===== src/rtl/uart_tx_sequencer_pkg.sv =====
// Shared types and helpers for the UART transmit sequencer.
// Holds the FSM state encoding, the byte width and the counter width helper.
package uart_seq_pkg;

    localparam int BYTE_W = 8;

    typedef enum logic [2:0] {
        IDLE    = 3'd0,
        ISSUE   = 3'd1,
        WAIT_HI = 3'd2,
        WAIT_LO = 3'd3,
        GAP     = 3'd4,
        DONE    = 3'd5,
        ERROR   = 3'd6
    } seq_state_t;

    // Width of the shared down-counter: wide enough for the larger of the
    // gap length and the ACK timeout, never narrower than one bit.
    function automatic int cnt_width(input int gap_cycles, input int ack_timeout);
        int max_v;
        if (gap_cycles > ack_timeout) begin
            max_v = gap_cycles;
        end else begin
            max_v = ack_timeout;
        end
        if (max_v > 0) begin
            return $clog2(max_v + 1);
        end else begin
            return 1;
        end
    endfunction

endpackage


===== src/rtl/uart_tx_sequencer_if.sv =====
// Byte-write interface between the sequencer and the UART transmitter.
// master = sequencer side (drives data/strobe/enable), slave = UART side.
interface uart_tx_sequencer_if;
    import uart_seq_pkg::*;

    logic [BYTE_W-1:0] Tx_DATA;
    logic              Tx_WR;
    logic              Tx_EN;
    logic              Tx_BUSY;

    modport master (
        output Tx_DATA,
        output Tx_WR,
        output Tx_EN,
        input  Tx_BUSY
    );

    modport slave (
        input  Tx_DATA,
        input  Tx_WR,
        input  Tx_EN,
        output Tx_BUSY
    );

endinterface


===== src/rtl/uart_tx_sequencer_cycle_counter.sv =====
// Loadable down-counter with a zero flag. The sequencer shares one instance
// between the ACK timeout (WAIT_HI) and the inter-byte gap (GAP), which are
// never active at the same time. Load has priority over decrement; the
// counter saturates at zero.
module seq_cycle_counter #(
    parameter int CNT_W = 5
) (
    input  logic             clock,
    input  logic             reset,
    input  logic             load_i,
    input  logic [CNT_W-1:0] load_val_i,
    input  logic             dec_i,
    output logic             zero_o
);

    logic [CNT_W-1:0] cnt_q;
    logic [CNT_W-1:0] cnt_d;

    // Next count: load, saturating decrement, or hold
    always_comb begin
        cnt_d = cnt_q;
        if (load_i) begin
            cnt_d = load_val_i;
        end else if (dec_i && (cnt_q != {CNT_W{1'b0}})) begin
            cnt_d = cnt_q - CNT_W'(1);
        end else begin
            cnt_d = cnt_q;
        end
    end

    // Count register with synchronous active-low reset
    always_ff @(posedge clock) begin
        if (!reset) begin
            cnt_q <= {CNT_W{1'b0}};
        end else begin
            cnt_q <= cnt_d;
        end
    end

    assign zero_o = (cnt_q == {CNT_W{1'b0}});

endmodule


===== src/rtl/uart_tx_sequencer.sv =====
// UART transmit sequencer: snapshots a MSG_LEN-byte message on start and
// feeds it byte by byte to the UART, paced by Tx_BUSY, with an idle gap
// after each byte. A missing busy acknowledge aborts with a sticky error.
// Optional feature: define UART_TX_SEQ_REPEAT_EN to add the repeat_i input,
// which resends the captured message instead of finishing while it is high.
// All outputs come straight from registers.
module uart_tx_sequencer
    import uart_seq_pkg::*;
#(
    parameter int MSG_LEN     = 4,
    parameter int GAP_CYCLES  = 16,
    parameter int ACK_TIMEOUT = 8
) (
    input  logic                      clock,
    input  logic                      reset,
    input  logic                      start,
    input  logic [BYTE_W*MSG_LEN-1:0] msg_data,
`ifdef UART_TX_SEQ_REPEAT_EN
    input  logic                      repeat_i,
`endif
    output logic                      seq_busy,
    output logic                      seq_done,
    output logic                      seq_error,
    uart_tx_sequencer_if.master       tx_if
);

    localparam int CNT_W = cnt_width(GAP_CYCLES, ACK_TIMEOUT);
    localparam int IDX_W = (MSG_LEN > 1) ? $clog2(MSG_LEN) : 1;

    localparam logic [IDX_W-1:0] LAST_IDX = IDX_W'(MSG_LEN - 1);
    localparam logic [CNT_W-1:0] GAP_LOAD = CNT_W'(GAP_CYCLES);
    // The timeout counter expires on its zero value, so it is loaded one
    // short of the limit to flag the error on the ACK_TIMEOUT-th clock.
    localparam logic [CNT_W-1:0] ACK_LOAD = CNT_W'((ACK_TIMEOUT > 0) ? (ACK_TIMEOUT - 1) : 0);

    seq_state_t                state_q;
    seq_state_t                state_d;
    logic [IDX_W-1:0]          idx_q;
    logic [IDX_W-1:0]          idx_d;
    logic [BYTE_W*MSG_LEN-1:0] msg_q;
    logic [BYTE_W*MSG_LEN-1:0] msg_d;
    logic [BYTE_W-1:0]         tx_data_q;
    logic [BYTE_W-1:0]         tx_data_d;
    logic                      tx_wr_q;
    logic                      tx_wr_d;
    logic                      busy_q;
    logic                      busy_d;
    logic                      done_q;
    logic                      done_d;
    logic                      error_q;
    logic                      error_d;

    logic                      cnt_load_s;
    logic [CNT_W-1:0]          cnt_val_s;
    logic                      cnt_dec_s;
    logic                      cnt_zero_s;

    seq_cycle_counter #(
        .CNT_W (CNT_W)
    ) u_counter (
        .clock      (clock),
        .reset      (reset),
        .load_i     (cnt_load_s),
        .load_val_i (cnt_val_s),
        .dec_i      (cnt_dec_s),
        .zero_o     (cnt_zero_s)
    );

    // Next-state, next-output and counter control for the message FSM
    always_comb begin
        state_d    = state_q;
        idx_d      = idx_q;
        msg_d      = msg_q;
        tx_data_d  = tx_data_q;
        tx_wr_d    = 1'b0;
        busy_d     = busy_q;
        done_d     = 1'b0;
        error_d    = error_q;
        cnt_load_s = 1'b0;
        cnt_val_s  = {CNT_W{1'b0}};
        cnt_dec_s  = 1'b0;

        case (state_q)
            IDLE: begin
                if (start) begin
                    msg_d   = msg_data;
                    idx_d   = {IDX_W{1'b0}};
                    busy_d  = 1'b1;
                    error_d = 1'b0;
                    state_d = ISSUE;
                end else begin
                    busy_d  = 1'b0;
                    state_d = IDLE;
                end
            end

            ISSUE: begin
                if (!tx_if.Tx_BUSY) begin
                    tx_wr_d    = 1'b1;
                    tx_data_d  = msg_q[int'(idx_q) * BYTE_W +: BYTE_W];
                    cnt_load_s = 1'b1;
                    cnt_val_s  = ACK_LOAD;
                    state_d    = WAIT_HI;
                end else begin
                    state_d = ISSUE;
                end
            end

            WAIT_HI: begin
                if (tx_if.Tx_BUSY) begin
                    state_d = WAIT_LO;
                end else if (cnt_zero_s) begin
                    busy_d  = 1'b0;
                    error_d = 1'b1;
                    state_d = ERROR;
                end else begin
                    cnt_dec_s = 1'b1;
                    state_d   = WAIT_HI;
                end
            end

            WAIT_LO: begin
                if (!tx_if.Tx_BUSY) begin
                    cnt_load_s = 1'b1;
                    cnt_val_s  = GAP_LOAD;
                    state_d    = GAP;
                end else begin
                    state_d = WAIT_LO;
                end
            end

            GAP: begin
                if (!cnt_zero_s) begin
                    cnt_dec_s = 1'b1;
                    state_d   = GAP;
                end else if (idx_q == LAST_IDX) begin
`ifdef UART_TX_SEQ_REPEAT_EN
                    if (repeat_i) begin
                        idx_d   = {IDX_W{1'b0}};
                        state_d = ISSUE;
                    end else begin
                        busy_d  = 1'b0;
                        done_d  = 1'b1;
                        state_d = DONE;
                    end
`else
                    busy_d  = 1'b0;
                    done_d  = 1'b1;
                    state_d = DONE;
`endif
                end else begin
                    idx_d   = idx_q + IDX_W'(1);
                    state_d = ISSUE;
                end
            end

            DONE: begin
                busy_d  = 1'b0;
                state_d = IDLE;
            end

            ERROR: begin
                busy_d  = 1'b0;
                state_d = IDLE;
            end

            default: begin
                busy_d  = 1'b0;
                state_d = IDLE;
            end
        endcase
    end

    // FSM state register
    always_ff @(posedge clock) begin
        if (!reset) begin
            state_q <= IDLE;
        end else begin
            state_q <= state_d;
        end
    end

    // Datapath and registered outputs; reset aborts any message in flight
    always_ff @(posedge clock) begin
        if (!reset) begin
            idx_q     <= {IDX_W{1'b0}};
            msg_q     <= {(BYTE_W*MSG_LEN){1'b0}};
            tx_data_q <= {BYTE_W{1'b0}};
            tx_wr_q   <= 1'b0;
            busy_q    <= 1'b0;
            done_q    <= 1'b0;
            error_q   <= 1'b0;
        end else begin
            idx_q     <= idx_d;
            msg_q     <= msg_d;
            tx_data_q <= tx_data_d;
            tx_wr_q   <= tx_wr_d;
            busy_q    <= busy_d;
            done_q    <= done_d;
            error_q   <= error_d;
        end
    end

    assign seq_busy      = busy_q;
    assign seq_done      = done_q;
    assign seq_error     = error_q;
    assign tx_if.Tx_DATA = tx_data_q;
    assign tx_if.Tx_WR   = tx_wr_q;
    assign tx_if.Tx_EN   = busy_q;

endmodule


===== src/flat_wrapper.sv =====
// flat-port wrapper written by rule: the top's interface ports become plain ports
module uart_tx_sequencer_flat import uart_seq_pkg::*;
#(
    parameter int MSG_LEN     = 4,
    parameter int GAP_CYCLES  = 16,
    parameter int ACK_TIMEOUT = 8
)
  (clock, reset, start, msg_data, seq_busy, seq_done, seq_error, tx_if_Tx_DATA, tx_if_Tx_WR, tx_if_Tx_EN, tx_if_Tx_BUSY);
  uart_tx_sequencer_if tx_if_i ();
  input  logic clock;
  input  logic reset;
  input  logic start;
  input  logic [BYTE_W*MSG_LEN-1:0] msg_data;
  output logic seq_busy;
  output logic seq_done;
  output logic seq_error;
  output wire logic [$bits(tx_if_i.Tx_DATA)-1:0] tx_if_Tx_DATA;
  output wire logic [$bits(tx_if_i.Tx_WR)-1:0] tx_if_Tx_WR;
  output wire logic [$bits(tx_if_i.Tx_EN)-1:0] tx_if_Tx_EN;
  input wire logic [$bits(tx_if_i.Tx_BUSY)-1:0] tx_if_Tx_BUSY;
  assign tx_if_Tx_DATA = tx_if_i.Tx_DATA;
  assign tx_if_Tx_WR = tx_if_i.Tx_WR;
  assign tx_if_Tx_EN = tx_if_i.Tx_EN;
  assign tx_if_i.Tx_BUSY = tx_if_Tx_BUSY;
  uart_tx_sequencer #(.MSG_LEN(MSG_LEN), .GAP_CYCLES(GAP_CYCLES), .ACK_TIMEOUT(ACK_TIMEOUT)) u_core (.clock(clock), .reset(reset), .start(start), .msg_data(msg_data), .seq_busy(seq_busy), .seq_done(seq_done), .seq_error(seq_error), .tx_if(tx_if_i));
endmodule

===== config.mk =====
export PLATFORM = asap7
export DESIGN_NAME = uart_tx_sequencer_flat
export DESIGN_NICKNAME = d
export VERILOG_FILES = /design/src/rtl/uart_tx_sequencer_pkg.sv /design/src/rtl/uart_tx_sequencer_if.sv /design/src/rtl/uart_tx_sequencer_cycle_counter.sv /design/src/rtl/uart_tx_sequencer.sv /design/src/flat_wrapper.sv
export SDC_FILE = /design/constraint.sdc
export NUM_CORES = 1
export LEC_CHECK = 0
export BUFFER_PORTS_ARGS = -buffer_cell BUFx2_ASAP7_75t_R
export CORE_ASPECT_RATIO = 0.8
export CORE_MARGIN = 1
export CORE_UTILIZATION = 27
export CORNER = BC
export DETAILED_ROUTE_END_ITERATION = 6
export HOLD_SLACK_MARGIN = 5.0
export MAX_ROUTING_LAYER = M5
export PLACE_DENSITY = 0.56
export SLEW_MARGIN = 20
export SYNTH_ARGS = -nofsm -noshare
export SYNTH_HDL_FRONTEND = slang
export SYNTH_SLANG_ARGS = --single-unit

===== constraint.sdc =====
# times in ps, capacitances in fF
create_clock -name clock -period 211 [get_ports clock]
set_input_delay 31.65 -clock clock [delete_from_list [all_inputs] [get_ports clock]]
set_output_delay 31.65 -clock clock [all_outputs]
set_load 5 [all_outputs]

* After elaboration in Yosys (flattened, before gate mapping)
Cells that the tools add are included.
** Storage, ports and cells
- Flip-flop bits (word level) :: 54
- Input bits :: 36
- Output and inout port bits :: 13
- Logic and storage cells :: 73
** Operators by class
- Add/subtract/negate cells :: 2
- Eq/ne operators :: 11
- Shifts and indexed selects :: 1
- Muxes and demuxes :: 33
- Bitwise gates (word level) :: 2
- Reduce and logical (&&, ||, !) cells :: 15
** Operators with widths (number)
- indexed part select 32 x 6 -> 8 bit :: 1
- two-way mux 3 bit :: 6
- two-way mux 5 bit :: 3
- case mux 3 bit (5 select lines) :: 1
- two-way mux 1 bit :: 14
- case mux 5 bit (2 select lines) :: 1
- two-way mux 2 bit :: 4
- AND reduction 4 bit :: 2
- equality test 3 x 2 -> 1 bit (second input constant) :: 2
- != test 2 x 1 -> 1 bit (second input constant) :: 3
- != test 2 bit (second input constant) :: 3
- AND reduction 2 bit :: 3
- nonzero test 2 bit :: 3
- zero test 5 bit :: 1
- AND reduction 5 bit :: 1
- nonzero test 5 bit :: 1
- subtractor 5 x 1 -> 5 bit (second input constant) :: 1
- case mux 1 bit (2 select lines) :: 2
- case mux 1 bit (4 select lines) :: 1
- case mux 2 bit (2 select lines) :: 1
- equality test 3 x 1 -> 1 bit (second input constant) :: 1
- equality test 3 bit (second input constant) :: 1
- zero test 3 bit :: 1
- AND reduction 3 bit :: 1
- 5 further kinds :: 6

* Logic depth before layout (Yosys ltp)
Gate-level depths: netlist of the first run.
- Word-level depth :: 7
- Depth in mapped cells :: 8
- Gate-level depth less buffers :: 5

* Hierarchy
From an unflattened synthesis of the first run, not the netlist that was laid out.
** Unflattened totals
- Cell total of the unflattened synthesis :: 291
- Area, all modules :: 37.208 um2
** Modules (own cells, without submodules)
- uart_tx_sequencer :: times used 1, cells each 260, area an instance 33.228 um2, sequential area each 14.288 um2
- seq_cycle_counter :: times used 1, cells each 31, area an instance 3.980 um2, sequential area each 1.458 um2

* Worst setup path after synthesis of the first run
No wires, ideal clock.
- Kind :: flip-flop to flip-flop
- Start :: register u_core.state_q[0]
- End :: register u_core.u_counter.cnt_q[2]
- Setup time :: 15.2 ps
- Arrival time :: 163.2 ps
- Data required time :: 195.8 ps
- Slack :: 32.6 ps
- Cell stages (with the launch flop) :: 9
- Path buffers :: 3
- Cells stage by stage :: DFFHQNx1 > BUFx4f > INVx3 > AND3x1 > BUFx3 > AND2x4 > BUFx3 > OA21x2 > OA211x2
** Between the ends
- Cells in the longest elaborated chain, start to end :: 4
- Elaborated cells between the ends (all ways) :: 11
** Ends and longest elaborated chain
- from (decl) :: RTL line uart_tx_sequencer.sv:36 : seq_state_t state_q;
- from (signal assigned) :: RTL line uart_tx_sequencer.sv:179 : state_q <= state_d;
- equality test 3 bit (tied with other cells) :: RTL line uart_tx_sequencer.sv:83 : case (state_q)
- case mux 1 bit (2 select lines) / OR reduction 2 bit (equally long branches)
- logical AND 1 bit / two-way mux 1 bit (equally long branches)
- nonzero test 2 bit (no source line) / two-way mux 5 bit (equally long branches)
- to (signal assigned) :: RTL line uart_tx_sequencer_cycle_counter.sv:34 : cnt_q <= {CNT_W{1'b0}};
- to (signal assigned) :: RTL line uart_tx_sequencer_cycle_counter.sv:36 : cnt_q <= cnt_d;
- to (decl) :: RTL line uart_tx_sequencer_cycle_counter.sv:16 : logic [CNT_W-1:0] cnt_q;
Parallel ways exist; a longest one is shown, timed or not.
A chain may end at the register's enable or synchronous reset.

* Final worst setup path of the first run
- Start :: register u_core.u_counter.cnt_q[3]
- End :: register u_core.u_counter.cnt_q[2]
** Between the ends
- Cells in the longest elaborated chain, start to end :: 6
- Elaborated cells between the ends (all ways) :: 7
** Ends and longest elaborated chain
- zero test 5 bit :: RTL line uart_tx_sequencer_cycle_counter.sv:40 : assign zero_o = (cnt_q == {CNT_W{1'b0}});
- two-way mux 1 bit :: RTL line uart_tx_sequencer.sv:112, uart_tx_sequencer.sv:133
- two-way mux 1 bit :: RTL line uart_tx_sequencer.sv:110 : if (tx_if.Tx_BUSY) begin
- case mux 1 bit (2 select lines) :: RTL line uart_tx_sequencer.sv:83
- logical AND 1 bit (*) :: RTL line uart_tx_sequencer_cycle_counter.sv:24 : end else if (dec_i && (cnt_q != {CNT_W{1'b0}})) begin
- nonzero test 2 bit (no source line) (*)
Mark *: on every way between the ends. The rest lies on a longest branch, timed or not.

==> impl_metrics.py, run 1 <==
metrics = {
    "status": {
        "status": "completed",
    },
    "clock_network": {
        "cts_max_path_buffers": 2,
        "tritoncts": "built",
        "htreeDepth": 2,
        "cts-buffers-inserted": 5,
        "cts.clk_slew.worst_paths_ps": 22,
        "clock_latency_ps": 44,
        "cts.sink_count": 54,
        "root_buffer": "BUFx4",
        "cts_resized": 0,
    },
    "die": {
        "core-area_um2": 135,
        "die_w_um": 15.2,
        "start_util": 0.279,
        "chipHeight_um": 12.6,
        "dieArea_um2": 191,
        "num_io_pins": 49,
        "fp-row-count": 38,
    },
    "final_layout": {
        "nNetsFinal": 403,
        "final_layout_size_suffix_gt1_frac": 0.524,
        "antenna_cells": 0,
        "design_area_um2": 45.4,
        "syn_to_final_growth_pct": 20.7,
    },
    "grt": {
        "gr-usage-all-layers": 0.0684,
        "grt_max_degree": 50,
        "grt-ovfl-total": 0,
        "grt_pass1_vias": 2538,
        "grt_pass1_wl_um": 1280,
    },
    "placed_design": {
        "placedInstanceArea_um2": 42.5,
        "port-buffer-count": 48,
        "place.gp.congestion": 0.558,
        "dp_hpwl_um": 596,
    },
    "yosys": {
        "synth_cell_types": 28,
        "yosys_most_used_dff": "DFFHQNx1",
        "yosys.area.top_type": "DFFHQNx1",
        "synthCells": 295,
        "syn_avg_cell_area_um2": 0.127,
        "netlist_area_um2": 37.6,
        "synth-warning-count": 1,
        "synth_top_area_frac": 0.419,
        "yosys-top-cells-count": "60 x OA211x2, 54 x DFFHQNx1, 40 x INVx1",
        "async_flop_share": 0,
        "synth_fp_nets": 331,
        "synth_area_leaders": "DFFHQNx1 42%, OA211x2 19%, NAND2x1 8.1%",
        "ys_ff_latch": 54,
        "seq_area_frac_synth": 0.419,
        "post-synth-top-count-cell": "OA211x2",
    },
    "timing": {
        "relSlewSlack": 0.618,
        "worst_pin_slew_ps": 122,
        "rsz0062_at_grt": "false",
        "hold_viol_final": 0,
        "slew_viol_final": 0,
        "fin_setup_tns_ps": 0,
        "skew_ps": 2.63,
        "fmax_ghz": 5.53,
        "timing.final.crit_share": 0.857,
        "setup_viol": 0,
        "min_period_ps": 181,
    },
    "power": {
        "p_total_mw": 0.910,
        "p_per_area_nw_per_um2": 20100,
        "p_leak_nw": 29.4,
        "vdd_drop_max_v": 0.00438,
    },
    "detailed_routing": {
        "via_per_inst": 6.30,
        "wl_per_cell_um": 1.81,
        "drt_first_pass_iters": 4,
        "finalWirelength_um": 805,
        "drc": 0,
        "vias": 2796,
        "first_iter_violations": 77,
        "ant_nets": 0,
    },
    "setup_path": {
        "path_cells": "AND5x2 > OR4x1 > NAND3x1 > OA21x2 > OA211x2",
        "crit_required_ps": 248,
        "crit_path_top_delay_cell": "DFFHQNx1",
        "start_kind": "register",
        "path_max_fanout": 9,
        "cpPeakStageDelay_ps": 47,
        "end_kind": "register",
        "worst_ep_arrival_time_ps": 218,
        "crit_type": "register to register",
    },
    "worst_hold_path": {
        "hold_path.class": "input pin to register",
    },
    "flow_run": {
        "cap_violations": 0,
    },
}
## flip-flops by register name (all words and copies together) (netlist names)
signal / cells
u_core.seq_error: 1
u_core.u_counter.cnt_q: 5
u_core.seq_busy: 1
u_core.tx_if.Tx_DATA: 8
u_core.idx_q: 2
u_core.tx_if.Tx_WR: 1
u_core.seq_done: 1
u_core.state_q: 3
u_core.msg_q: 32
## kinds of logic (layout without fill, tap and decap cells)
| family | count (synthesis) | count (layout) | synth area share |
|---|---|---|---|
| compound gates | 85 | 85 | 0.256 |
| simple gates | 91 | 91 | 0.223 |
| flops | 54 | 54 | 0.419 |
| buf+inv | 65 | 138 | 0.103 |
## metrics by stage
stage                util  instances  setup slack, ps  hold slack, ps
floorplan               -        295             32.6            42.7
global placement    0.316        407             29.0            51.5
detailed placement  0.316        407             27.0            51.4
CTS                 0.334        438             31.1            5.03
global route        0.337        444             25.9            5.10
finish              0.337        444             30.1            6.48
## worst max-delay path, delay by kind of cell, from the launching register on
kind	cells	cell delay, ps
AOI/OAI and AO/OA	2	37
DFF	1	47
and+or+nand+nor	3	89
## power by group
group	internal (mW)	total (mW)	switching, mW
registers	0.439	0.462	0.0237
logic	0.131	0.245	0.114
clock network	0.0741	0.203	0.129
total	0.644	0.910	0.266
## worst paths after layout
path,to,from,slack (ps),cells past startpoint
min,u_core.msg_q[19]$_SDFFE_PN0P_,msg_data[19],6,2
min reg2reg,u_core.tx_if.Tx_DATA[5]$_SDFFE_PN0P_,u_core.tx_if.Tx_DATA[5]$_SDFFE_PN0P_,52,2
max reg2reg,u_core.u_counter.cnt_q[2]$_SDFFE_PN0P_,u_core.u_counter.cnt_q[3]$_SDFFE_PN0P_,30,5
max,u_core.u_counter.cnt_q[2]$_SDFFE_PN0P_,u_core.u_counter.cnt_q[3]$_SDFFE_PN0P_,30,5
## per-layer routing
metal	track usage	routed length [um]	vias to the layer above
M1	-	-	1148
M2	0.145	404	1490
M3	0.0855	321	130
M4	0.0147	54	28
M5	0.0146	24	0
M6	-	0	0
M7	-	0	-
## layout make-up
| cell class | instances | area, um2 |
|---|---|---|
| fill | 647 | 89.3 |
| tap | 76 | 2.22 |
| sequential | 54 | 15.7 |
| clock buffer | 6 | 0.627 |
| timing repair buffer | 88 | 6.75 |
| inverter | 42 | 1.91 |
| clock inverter | 2 | 0.146 |
| multi-input combinational | 176 | 18.0 |
## layout by cell type (no fill, tap or decap), types with 5 or more instances in the layout
cell and n:
BUFx2 77, OR2x2 16, AND2x2 6, OA21x2 9, BUFx4 5, OR3x1 14, NAND2x1 35, INVx1 40
DFFHQNx1 54, AO21x1 8, BUFx3 8, AND3x1 9, OA211x2 60
## repair_timing
action / 4_1_cts / 5_1_grt
hold endpoints to repair: 23 / 6
hold buffers: 23 / 6
setup buffers: 0 / 0
Note: power is estimated with default switching activity, not from simulation.
==> run 2: changes to the inputs <==
==> constraint.sdc (replaced) <==
# times in ps, capacitances in fF
create_clock -name clock -period 222 [get_ports clock]
set_input_delay 33.3 -clock clock [delete_from_list [all_inputs] [get_ports clock]]
set_output_delay 33.3 -clock clock [all_outputs]
set_load 5 [all_outputs]
==> impl_metrics.py, run 2 (synthesis results as in run 1) <==
metrics = {
    "status": {
        "status": "completed",
    },
    "detailed_routing": {
        "wl_per_cell_um": 1.90,
        "first_iter_violations": 65,
        "drt_first_pass_iters": 3,
        "finalWirelength_um": 791,
        "via_per_inst": 6.50,
        "drc": 0,
        "ant_nets": 0,
        "vias": 2705,
    },
    "clock_network": {
        "clock_latency_ps": 44,
        "cts_max_path_buffers": 2,
        "cts.clk_slew.worst_paths_ps": 22,
        "root_buffer": "BUFx4",
        "cts_setup_buffers": 0,
        "cts.sink_count": 54,
        "cts-buffers-inserted": 5,
        "cts_resized": 0,
        "htreeDepth": 2,
        "tritoncts": "built",
    },
    "grt": {
        "grt_max_degree": 36,
        "grt_pass1_vias": 2408,
        "grt-ovfl-total": 0,
        "gr-usage-all-layers": 0.0672,
        "grt_pass1_wl_um": 1260,
    },
    "final_layout": {
        "fill_cells": 663,
        "instances_no_fill": 416,
        "regMostFlops": "u_core.msg_q",
        "final_layout_size_suffix_gt1_frac": 0.485,
        "layout_commonest_cell": "OA211x2",
        "antenna_cells": 0,
        "syn_to_final_growth_pct": 15.6,
        "largest_reg_flops": 32,
        "multiInputGateArea_um2": 18.0,
        "final_core_util": 0.323,
        "design_area_um2": 43.5,
        "nNetsFinal": 375,
        "final_cell_mix": "60 x OA211x2, 54 x DFFHQNx1, 51 x BUFx2",
        "seqCellArea_um2": 15.7,
    },
    "die": {
        "die_w_um": 15.2,
        "core-area_um2": 135,
        "start_util": 0.279,
        "dieArea_um2": 191,
        "fp-row-count": 38,
        "num_io_pins": 49,
        "chipHeight_um": 12.6,
    },
    "timing": {
        "fin_setup_tns_ps": 0,
        "rsz0062_at_grt": "false",
        "worst_pin_slew_ps": 63.3,
        "slew_viol_final": 0,
        "skew_ps": 3.16,
        "setup_viol": 0,
        "min_period_ps": 190,
        "timing.final.crit_share": 0.857,
        "fmax_ghz": 5.26,
        "fin_ws_ps": 31.8,
        "holdWs_ps": 7.00,
        "hold_viol_final": 0,
        "relSlewSlack": 0.802,
    },
    "setup_path": {
        "cpPeakStageDelay_ps": 59,
        "worst_ep_arrival_time_ps": 227,
        "crit_required_ps": 259,
        "path_max_fanout": 35,
        "end_kind": "register",
        "crit_type": "register to register",
        "crit_path_top_delay_cell": "DFFHQNx1",
        "path_buf_inv": 2,
        "start_kind": "register",
        "path_cells": "INVx1 > OR3x1 > BUFx6f > NAND2x1 > OA211x2",
        "cp_top_family": "flip-flops",
    },
    "placed_design": {
        "place_ws_ps": 29.9,
        "port-buffer-count": 48,
        "place.gp.congestion": 0.583,
        "place_inst": 406,
        "dp_hpwl_um": 594,
        "placedInstanceArea_um2": 42.4,
    },
    "flow_run": {
        "cap_violations": 0,
    },
    "power": {
        "p_total_mw": 0.878,
        "vdd_drop_max_v": 0.00388,
        "p_per_area_nw_per_um2": 20200,
        "p_leak_nw": 28.2,
    },
    "worst_hold_path": {
        "hold_path.class": "input pin to register",
    },
}
-- run 2: timing repair --
action | 4_1_cts | 5_1_grt
hold buffers | 0 | 2
hold endpoints to repair | 0 | 2
setup endpoints to repair | 0 | 0
-- run 2: per-layer routing --
metal,wire (um),vias up,GRT usage
M1,-,1092,-
M2,391,1455,0.143
M3,321,133,0.0803
M4,57,25,0.0170
M5,22,0,0.0165
M6,0,0,-
M7,0,-,-
-- run 2: cell type report --
| cell class | count | share of cell area |
|---|---|---|
| multi-input combinational | 176 | 0.413 |
| inverter | 42 | 0.0439 |
| sequential | 54 | 0.362 |
| tap | 76 | 0.0510 |
| clock buffer | 8 | 0.0215 |
| timing repair buffer | 60 | 0.108 |
-- run 2: power breakdown --
part / internal (mW) / switching, mW
registers: 0.417 / 0.0220
logic: 0.116 / 0.106
clock network: 0.101 / 0.115
-- run 2: path summary, 6_finish.rpt --
path | to | startpoint | slack (ps) | cells after the start
max | u_core.msg_q[15]$_SDFFE_PN0P_ | u_core.state_q[2]$_SDFF_PN0_ | 32 | 5
min | u_core.msg_q[8]$_SDFFE_PN0P_ | msg_data[8] | 7 | 2
max reg2reg | u_core.msg_q[15]$_SDFFE_PN0P_ | u_core.state_q[2]$_SDFF_PN0_ | 32 | 5
min reg2reg | u_core.tx_if.Tx_DATA[5]$_SDFFE_PN0P_ | u_core.tx_if.Tx_DATA[5]$_SDFFE_PN0P_ | 52 | 2
==> run 3: changes to the inputs <==
--- a/config.mk
+++ b/config.mk
@@ -8,12 +8,12 @@
 export BUFFER_PORTS_ARGS = -buffer_cell BUFx2_ASAP7_75t_R
 export CORE_ASPECT_RATIO = 0.8
 export CORE_MARGIN = 1
-export CORE_UTILIZATION = 27
+export CORE_UTILIZATION = 33
 export CORNER = BC
 export DETAILED_ROUTE_END_ITERATION = 6
 export HOLD_SLACK_MARGIN = 5.0
 export MAX_ROUTING_LAYER = M5
-export PLACE_DENSITY = 0.56
+export PLACE_DENSITY = 0.63
 export SLEW_MARGIN = 20
 export SYNTH_ARGS = -nofsm -noshare
 export SYNTH_HDL_FRONTEND = slang
==> impl_metrics.py, run 3 (synthesis results as in run 1) <==
metrics = {
    "power": {
        "seq_power_share": 0.458,
        "p_leak_nw": 28.5,
        "p_int_mw": 0.709,
        "p_per_area_nw_per_um2": 21900,
        "p_switching_mw": 0.251,
        "vdd_drop_max_v": 0.00683,
        "p_sw_frac": 0.261,
        "clkPwrFrac": 0.315,
        "power_frac_comb": 0.227,
    },
    "clock_network": {
        "tritoncts": "built",
        "cts_resized": 0,
        "cts_setup_buffers": 0,
        "root_buffer": "BUFx4",
        "cts.clk_slew.worst_paths_ps": 23,
        "cts.sink_count": 54,
        "htreeDepth": 2,
        "cts_max_path_buffers": 2,
        "cts-buffers-inserted": 5,
        "clock_latency_ps": 45,
    },
    "timing": {
        "skew_ps": 3.82,
        "relSlewSlack": 0.627,
        "fin_setup_tns_ps": 0,
        "setup_viol": 0,
        "rsz0062_at_grt": "false",
        "worst_pin_slew_ps": 119,
        "fmax_ghz": 4.99,
        "timing.final.crit_share": 0.902,
        "fin_ws_ps": 21.8,
        "min_period_ps": 200,
        "hold_viol_final": 0,
        "slew_viol_final": 0,
    },
    "setup_path": {
        "rrSetupSlack_ps": 22,
        "crit_end": "u_core.msg_q[22]$_SDFFE_PN0P_",
        "path_max_fanout": 50,
        "crit_type": "register to register",
        "r2r_end": "u_core.msg_q[22]$_SDFFE_PN0P_",
        "crit_start": "u_core.state_q[2]$_SDFF_PN0_",
        "start_kind": "register",
        "crit_required_ps": 259,
        "reg2reg_from": "u_core.state_q[2]$_SDFF_PN0_",
        "worst_ep_arrival_time_ps": 237,
        "end_kind": "register",
        "reg2reg_depth": 5,
    },
    "die": {
        "chipHeight_um": 11.5,
        "core-area_um2": 112,
        "dieArea_um2": 161,
        "fp-row-count": 35,
        "die_w_um": 13.9,
        "num_io_pins": 49,
        "start_util": 0.335,
    },
    "grt": {
        "grt_pass1_wl_um": 1170,
        "gr-usage-all-layers": 0.0734,
        "grt_max_degree": 51,
        "grt_pass1_vias": 2398,
        "grt-ovfl-total": 0,
    },
    "final_layout": {
        "final_core_util": 0.391,
        "final_layout_size_suffix_gt1_frac": 0.490,
        "antenna_cells": 0,
        "seqCellArea_um2": 15.7,
        "regMostFlops": "u_core.msg_q",
        "largest_reg_flops": 32,
        "nNetsFinal": 378,
        "layout_commonest_cell": "OA211x2",
        "final_cell_mix": "60 x OA211x2, 56 x BUFx2, 54 x DFFHQNx1",
        "multiInputGateArea_um2": 18.0,
        "fill_cells": 582,
        "syn_to_final_growth_pct": 16.7,
        "instances_no_fill": 413,
    },
    "flow_run": {
        "cap_violations": 0,
    },
    "detailed_routing": {
        "drt_first_pass_iters": 3,
        "finalWirelength_um": 728,
        "ant_nets": 0,
        "first_iter_violations": 97,
        "wl_per_cell_um": 1.76,
        "via_per_inst": 6.36,
        "vias": 2626,
        "drc": 0,
    },
    "worst_hold_path": {
        "hold_path.class": "input pin to register",
    },
    "placed_design": {
        "place_ws_ps": 22.6,
        "port-buffer-count": 48,
        "dp_hpwl_um": 538,
        "place.gp.congestion": 0.567,
        "place_inst": 397,
    },
    "status": {
        "status": "completed",
    },
}
run 3: changes by cell type in the layout (fill, tap and decap cells not counted), sizes merged:
cell and change:
INV +1, BUF +2
run 3: layout make-up:
type | count | area share
Timing Repair Buffer | 63 | 0.108
Inverter | 42 | 0.0435
Multi-Input combinational cell | 176 | 0.410
Sequential cell | 54 | 0.359
Clock inverter | 1 | 0.00166
Clock buffer | 7 | 0.0316
Tap cell | 70 | 0.0465
run 3: repair_timing:
| action | in CTS | in global routing |
|---|---|---|
| setup endpoints to repair | 0 | 0 |
| endpoints found under the hold margin | 0 | 8 |
| hold buffers | 0 | 8 |
run 3: worst min path at each step:
stage / from / to / slack (ps) / depth (start not counted)
after floorplan: msg_data[0] / u_core.msg_q[0]$_SDFFE_PN0P_ / 44 / 1
final: msg_data[12] / u_core.msg_q[12]$_SDFFE_PN0P_ / 7 / 2
after global placement: u_core.tx_if.Tx_DATA[1]$_SDFFE_PN0P_ / u_core.tx_if.Tx_DATA[1]$_SDFFE_PN0P_ / 53 / 2
after CTS: msg_data[28] / u_core.msg_q[28]$_SDFFE_PN0P_ / 6 / 2
after detailed placement: u_core.tx_if.Tx_DATA[0]$_SDFFE_PN0P_ / u_core.tx_if.Tx_DATA[0]$_SDFFE_PN0P_ / 53 / 2
after global routing: msg_data[12] / u_core.msg_q[12]$_SDFFE_PN0P_ / 5 / 2
run 3: routing by layer:
metal | routed length, um | global-route usage | vias to the layer above | share of wire
M1 | - | - | 1098 | -
M2 | 359 | 0.163 | 1352 | 0.49
M3 | 280 | 0.0842 | 151 | 0.38
M4 | 64 | 0.0148 | 25 | 0.088
M5 | 23 | 0.0168 | 0 | 0.032
M6 | 0 | - | 0 | 0
M7 | 0 | - | - | 0
run 3: power by group through the flow:
stage / clock, mW / combinational [mW] / sequential (mW)
after floorplan: 0 / 0.188 / 0.450
after global placement: 0 / 0.215 / 0.455
after detailed placement: 0 / 0.215 / 0.455
after CTS: 0.305 / 0.217 / 0.440
after global routing: 0.314 / 0.230 / 0.442
final: 0.302 / 0.218 / 0.440
run 3: stage by stage:
| stage | power (mW) | instance area, um2 | hold WS [ps] |
|---|---|---|---|
| floorplan | 0.638 | 37.6 | 44.4 |
| global route | 0.987 | 43.9 | 5.33 |
| detailed placement | 0.670 | 41.8 | 52.7 |
| CTS | 0.962 | 43.3 | 5.63 |
| global placement | 0.670 | 41.8 | 53.2 |
| finish | 0.961 | 43.9 | 6.60 |
run 3: worst max-delay path, cell delays in order, from the launching register on:
cell	delay, ps
DFFHQNx1	60
INVx1	25
OR3x1	28
BUFx6f	22
NAND2x1	16
OA211x2	21
